`config.mk`:
```
export PLATFORM = asap7
export DESIGN_NAME = ring_buffer_wr_arbiter
export DESIGN_NICKNAME = d
export VERILOG_FILES = /design/src/rtl/ring_buffer_wr_arbiter_pkg.sv /design/src/rtl/ring_buffer_wr_arbiter_rr_pick.sv /design/src/rtl/ring_buffer_wr_arbiter.sv
export SDC_FILE = /design/constraint.sdc
export NUM_CORES = 1
export LEC_CHECK = 0
export BUFFER_PORTS_ARGS = -buffer_cell BUFx2_ASAP7_75t_R
export CAP_MARGIN = 40
export CORE_MARGIN = 2.5
export CORE_UTILIZATION = 45
export CORNER = TC
export CTS_CLUSTER_DIAMETER = 10
export DETAILED_ROUTE_END_ITERATION = 7
export PLACE_DENSITY = 0.84
export SKIP_LAST_GASP = 1
export SLEW_MARGIN = 30
export SYNTH_ARGS = -nofsm -noshare
export SYNTH_HDL_FRONTEND = slang
export SYNTH_SLANG_ARGS = --single-unit
export TNS_END_PERCENT = 30
```
`constraint.sdc`:
```
# times in ps, capacitances in fF
create_clock -name clk -period 360 [get_ports clk]
set_input_delay 18 -clock clk [delete_from_list [all_inputs] [get_ports clk]]
set_output_delay 18 -clock clk [all_outputs]
set_load 2 [all_outputs]
```
`src/rtl/ring_buffer_wr_arbiter_pkg.sv`:
```
// Shared types for the ring buffer write-port arbiter.
// FSM state encoding and grant index width helper.
package ring_arb_pkg;

  typedef enum logic {
    ST_IDLE  = 1'b0,
    ST_GRANT = 1'b1
  } state_t;

  // clog2 with a floor of 1 so a 2-producer build still has a 1-bit id
  function automatic int id_w(input int n);
    return (n > 2) ? $clog2(n) : 1;
  endfunction

endpackage

```
`src/rtl/ring_buffer_wr_arbiter_rr_pick.sv`:
```
// Round-robin picker: first set request at or after ptr, wrapping.
// Purely combinational.
module rr_pick #(
  parameter int N  = 4,
  parameter int IW = 2
) (
  input  logic [N-1:0]  req,
  input  logic [IW-1:0] ptr,
  output logic          found,
  output logic [IW-1:0] idx
);

  logic [IW-1:0] j;

  // scan from the farthest offset down so the nearest hit wins
  always_comb begin
    found = 1'b0;
    idx   = '0;
    j     = '0;
    for (int i = N - 1; i >= 0; i--) begin
      j = IW'((int'(ptr) + i) % N);
      if (req[j]) begin
        found = 1'b1;
        idx   = j;
      end
    end
  end

endmodule

```
`src/rtl/ring_buffer_wr_arbiter.sv`:
```
// Burst-based round-robin arbiter sharing one ring buffer write port.
// Grantee holds the port until last beat, burst cap or idle timeout.
module ring_buffer_wr_arbiter
  import ring_arb_pkg::*;
#(
  parameter int WIDTH        = 8,
  parameter int NREQ         = 4,
  parameter int MAX_BURST    = 8,
  parameter int IDLE_TIMEOUT = 4
) (
  input  logic                    clk,
  input  logic                    rst,
  input  logic [NREQ-1:0]         req_valid,
  input  logic [NREQ-1:0]         req_last,
  input  logic [NREQ*WIDTH-1:0]   req_data,
  output logic [NREQ-1:0]         req_ready,
  input  logic                    buf_full,
  output logic                    buf_wr_en,
  output logic [WIDTH-1:0]        buf_data_in,
  output logic                    grant_vld,
  output logic [id_w(NREQ)-1:0]   grant_id
);

  localparam int IW = id_w(NREQ);
  localparam int BW = $clog2(MAX_BURST + 1);
  localparam int CW = $clog2(IDLE_TIMEOUT + 1);

  state_t        state, state_nxt;
  logic [IW-1:0] rr_ptr, rr_nxt;
  logic [IW-1:0] gid_nxt, next_ptr;
  logic [BW-1:0] beat_cnt, beat_nxt;
  logic [CW-1:0] idle_cnt, idle_nxt;
  logic          found;
  logic [IW-1:0] pick;
  logic          vld, beat, rel;

  rr_pick #(
    .N  (NREQ),
    .IW (IW)
  ) u_pick (
    .req   (req_valid),
    .ptr   (rr_ptr),
    .found (found),
    .idx   (pick)
  );

  assign grant_vld   = (state == ST_GRANT);
  assign vld         = req_valid[grant_id];
  assign beat        = grant_vld && vld && !buf_full;
  assign buf_wr_en   = beat;
  assign buf_data_in = req_data[grant_id*WIDTH +: WIDTH];

  always_comb begin
    req_ready = '0;
    if (grant_vld) req_ready[grant_id] = !buf_full;
  end

  assign next_ptr = (grant_id == IW'(NREQ - 1)) ? '0 : grant_id + 1'b1;

  // a full-buffer stall keeps valid high, so it never feeds the idle count
  assign rel = (beat && (req_last[grant_id] ||
                         beat_cnt == BW'(MAX_BURST - 1))) ||
               (!vld && idle_cnt == CW'(IDLE_TIMEOUT - 1));

  always_comb begin
    state_nxt = state;
    gid_nxt   = grant_id;
    rr_nxt    = rr_ptr;
    beat_nxt  = beat_cnt;
    idle_nxt  = idle_cnt;
    unique case (state)
      ST_IDLE: begin
        if (found) begin
          state_nxt = ST_GRANT;
          gid_nxt   = pick;
        end
      end
      ST_GRANT: begin
        if (beat) beat_nxt = beat_cnt + 1'b1;
        idle_nxt = vld ? '0 : idle_cnt + 1'b1;
        if (rel) begin
          state_nxt = ST_IDLE;
          rr_nxt    = next_ptr;
          beat_nxt  = '0;
          idle_nxt  = '0;
        end
      end
    endcase
  end

  always_ff @(posedge clk or posedge rst) begin
    if (rst) begin
      state    <= ST_IDLE;
      rr_ptr   <= '0;
      grant_id <= '0;
      beat_cnt <= '0;
      idle_cnt <= '0;
    end else begin
      state    <= state_nxt;
      rr_ptr   <= rr_nxt;
      grant_id <= gid_nxt;
      beat_cnt <= beat_nxt;
      idle_cnt <= idle_nxt;
    end
  end

endmodule

```
==> flow_summary.yaml <==
status:
  result_of_the_run: "completed"
synth:
  ys_seq_area_share_pct: 25.18
  synthesis.area_um2: 18.07
  yosysWarnings: 1
  yosys.cell_types.count: 29
  post_synth.cell_area_avg_um2: 0.1115
  synth.ff_latch_count: 12
  synth_top_flop_cell: "DFFASRHQNx1"
  synth_async_sr_flop_share_pct: 100.0
  postSynthCellCount: 162
sta:
  timing_hold_violations_final: 0
  timing.fmax_mhz: 3143
  grt_setup_unrepaired: "false"
  final.setup.tns_ps: 0
  max_slew_violation_count: 0
  finClkSkew_ps: 2.966
  max_slew_margin_pct: 68.65
  timing.final.setup_violations: 0
  tightest_slew_ps: 100.3
  final_min_period_over_clock_period_pct: 88.39
  final_critical_path_setup_slack_ps: 41.78
  fin_hold_ws_ps: 12.15
  fin_crit_ps: 318.2
cts:
  clockRootBuffer: "BUFx2"
  cts.htree.levels: 1
  clock_pin_slew_reported_for_the_worst_setup_and_hold_paths_after_clock_tree_synthesis_ps: 24
  cts_tree: "done"
  clk_latency_ps: 41
  ctsLongestPathBuffers: 2
  number_of_sinks_on_the_clock_net: 12
  cts_buffers: 3
  postCtsResizedCells: 0
worst_setup_path:
  start_kind: "flop"
  crit_type: "reg2out"
  critical_path_arrival_ps: 300
  critPathRequiredTime_ps: 342
  end_kind: "output port"
  worst-path-max-fanout: 8
placement:
  routability_congestion_estimate_from_global_placement: 0.5299
  dpl_cell_area_um2: 23.59
  dp_hpwl_um: 434
  io_buffer_count: 58
  pre_cts_ws_ps: 55.00
global_route:
  grt_first_pass_wirelength_um: 780
  grt_max_degree: 21
  number_of_global_route_vias_before_repair: 1595
  congestion_overflow_gr: 0
  grt_use_total_pct: 4.777
finish:
  final_core_util_pct: 64.66
  layout_commonest_cell: "BUFx2"
  layout.cells.most_common_list: "BUFx2 (62), AO21x1 (25), AND2x2 (24)"
  final_nets: 275
  area.growth.synth_to_final_pct: 33.17
  insertedDiodeCount: 0
  post_route_cells_drive_above_1_share_pct: 55.41
  postLayoutCellArea_um2: 24.06
power_and_ir_drop:
  combinationalPowerShare_pct: 72.5
  p_switching_mw: 0.1676
  power_report.internal_total_mw: 0.2310
  netSwitchingFraction_pct: 42.04
  share_seq_of_total_power_pct: 19.7
  power.density_cell_area_mw_per_mm2: 16570
  ir_worst_vdd_mv: 4.067
  power_frac_clock_pct: 7.8
  static-leakage-power_nw: 17.93
drt:
  drt_drc_violations_left: 0
  route.detailed.vias_per_inst: 6.109
  routed_wire_length_per_instance_um: 1.844
  drt.antenna.violating_nets: 0
  routed_wirelength_um: 507
  detailedRoute.firstIterationViolations: 39
  drt-pass1-iter-count: 2
  dr_total_vias: 1680
die:
  floorplan.die.height_um: 11.34
  fp.coreArea_um2: 37.21
  initial_cell_density_of_the_core_pct: 48.55
  die-width_um: 11.34
  pin_count: 59
  die-area_um2: 128.5
  rows: 22
run:
  max_cap_viol_count: 0
min_path:
  min_path_type: "in2async"
==> kinds of logic (layout without fill, tap and decap cells) <==
kind of cell / after synthesis / count (layout) / synth area share, %
AO/OA/AOI/OAI: 58 / 58 / 33.82
XOR/XNOR: 1 / 1 / 0.8878
buffers and inverters: 28 / 86 / 9.282
flip-flops: 12 / 12 / 25.18
other: 1 / 12 / 0.2421
AND/OR/NAND/NOR: 62 / 62 / 30.59
==> synth_stat cells (all sizes together) (2+ instances only) <==
library cell	number	area [µm²]
AO22	2	0.2624
AO32	2	0.2333
AO221	3	0.4520
INV	19	0.8602
DFFASRHQN	12	4.549
AOI21	2	0.2333
OA21	14	1.429
AND3	6	0.5249
AO21	25	2.187
AND2	24	2.100
BUF	9	0.8165
OR2	12	1.050
OR3	2	0.1895
OA211	5	0.5832
OR4	2	0.2041
AND5	2	0.2333
NOR2	10	0.8748
OAI21	2	0.2333
NAND2	4	0.3499
==> power by group through the flow <==
stage	Sequential, mW	Clock, mW	Combinational, mW
final	0.0784	0.0313	0.289
after global routing	0.0800	0.0332	0.304
after CTS	0.0783	0.0315	0.292
after detailed placement	0.0794	0	0.291
after global placement	0.0790	0	0.289
after floorplan	0.0702	0	0.248
==> path summary, 6_finish.rpt <==
path                            slack (ps)         start  cells after the start     endpoint
worst min register to register          66   idle_cnt[2]                      1  idle_cnt[2]
worst max-delay path                    42   grant_id[1]                      6    buf_wr_en
worst max register to register          52   grant_id[1]                      6  beat_cnt[2]
worst min-delay path                    12           rst                      3    rr_ptr[0]
max in group asynchronous              324           rst                      3  idle_cnt[1]
min in group clk                        24  req_valid[2]                      4  grant_id[1]
==> area by class of cell <==
cell class	count	area (µm²)
fill	219	13.15
multi-input combinational	121	11.80
timing repair buffer	63	4.651
sequential	12	4.549
tap	44	1.283
inverter	19	0.8602
tie	12	0.5249
clock buffer	4	0.3937
==> what timing repair did <==
| item | CTS | global route |
|---|---|---|
| endpoints found under the setup margin | 0 | 0 |
| endpoints found under the hold margin | 12 | 0 |
| setup buffers | 0 | 0 |
| hold buffers | 1 | 0 |
==> metrics by stage <==
stage,power [mW],cells
after detailed placement,0.3707,270
after global routing,0.4173,275
after CTS,0.4018,275
after global placement,0.3684,270
final,0.3987,275
after floorplan,0.3180,173
==> layer usage <==
metal / vias up / GRT usage, % / routed length (µm)
M1: 679 / - / -
M2: 839 / 9.627 / 166
M3: 122 / 8.406 / 217
M4: 40 / 2.139 / 64
M5: 0 / 3.425 / 59
M6: 0 / 0 / 0
M7: - / 0 / 0
==> worst max-delay path: stages, from the launching register on <==
cell	delay, ps
DFFASRHQNx1	84
BUFx3	37
NAND2x1	10
OA211x2	43
OR3x2	48
INVx1	13
BUFx2	22
==> registers in the layout, summed over array words and instances, names as in the netlist <==
signal and count:
grant_id 2, rr_ptr 2, idle_cnt 3, beat_cnt 4
grant_vld 1
(Power assumes the default switching activity.)
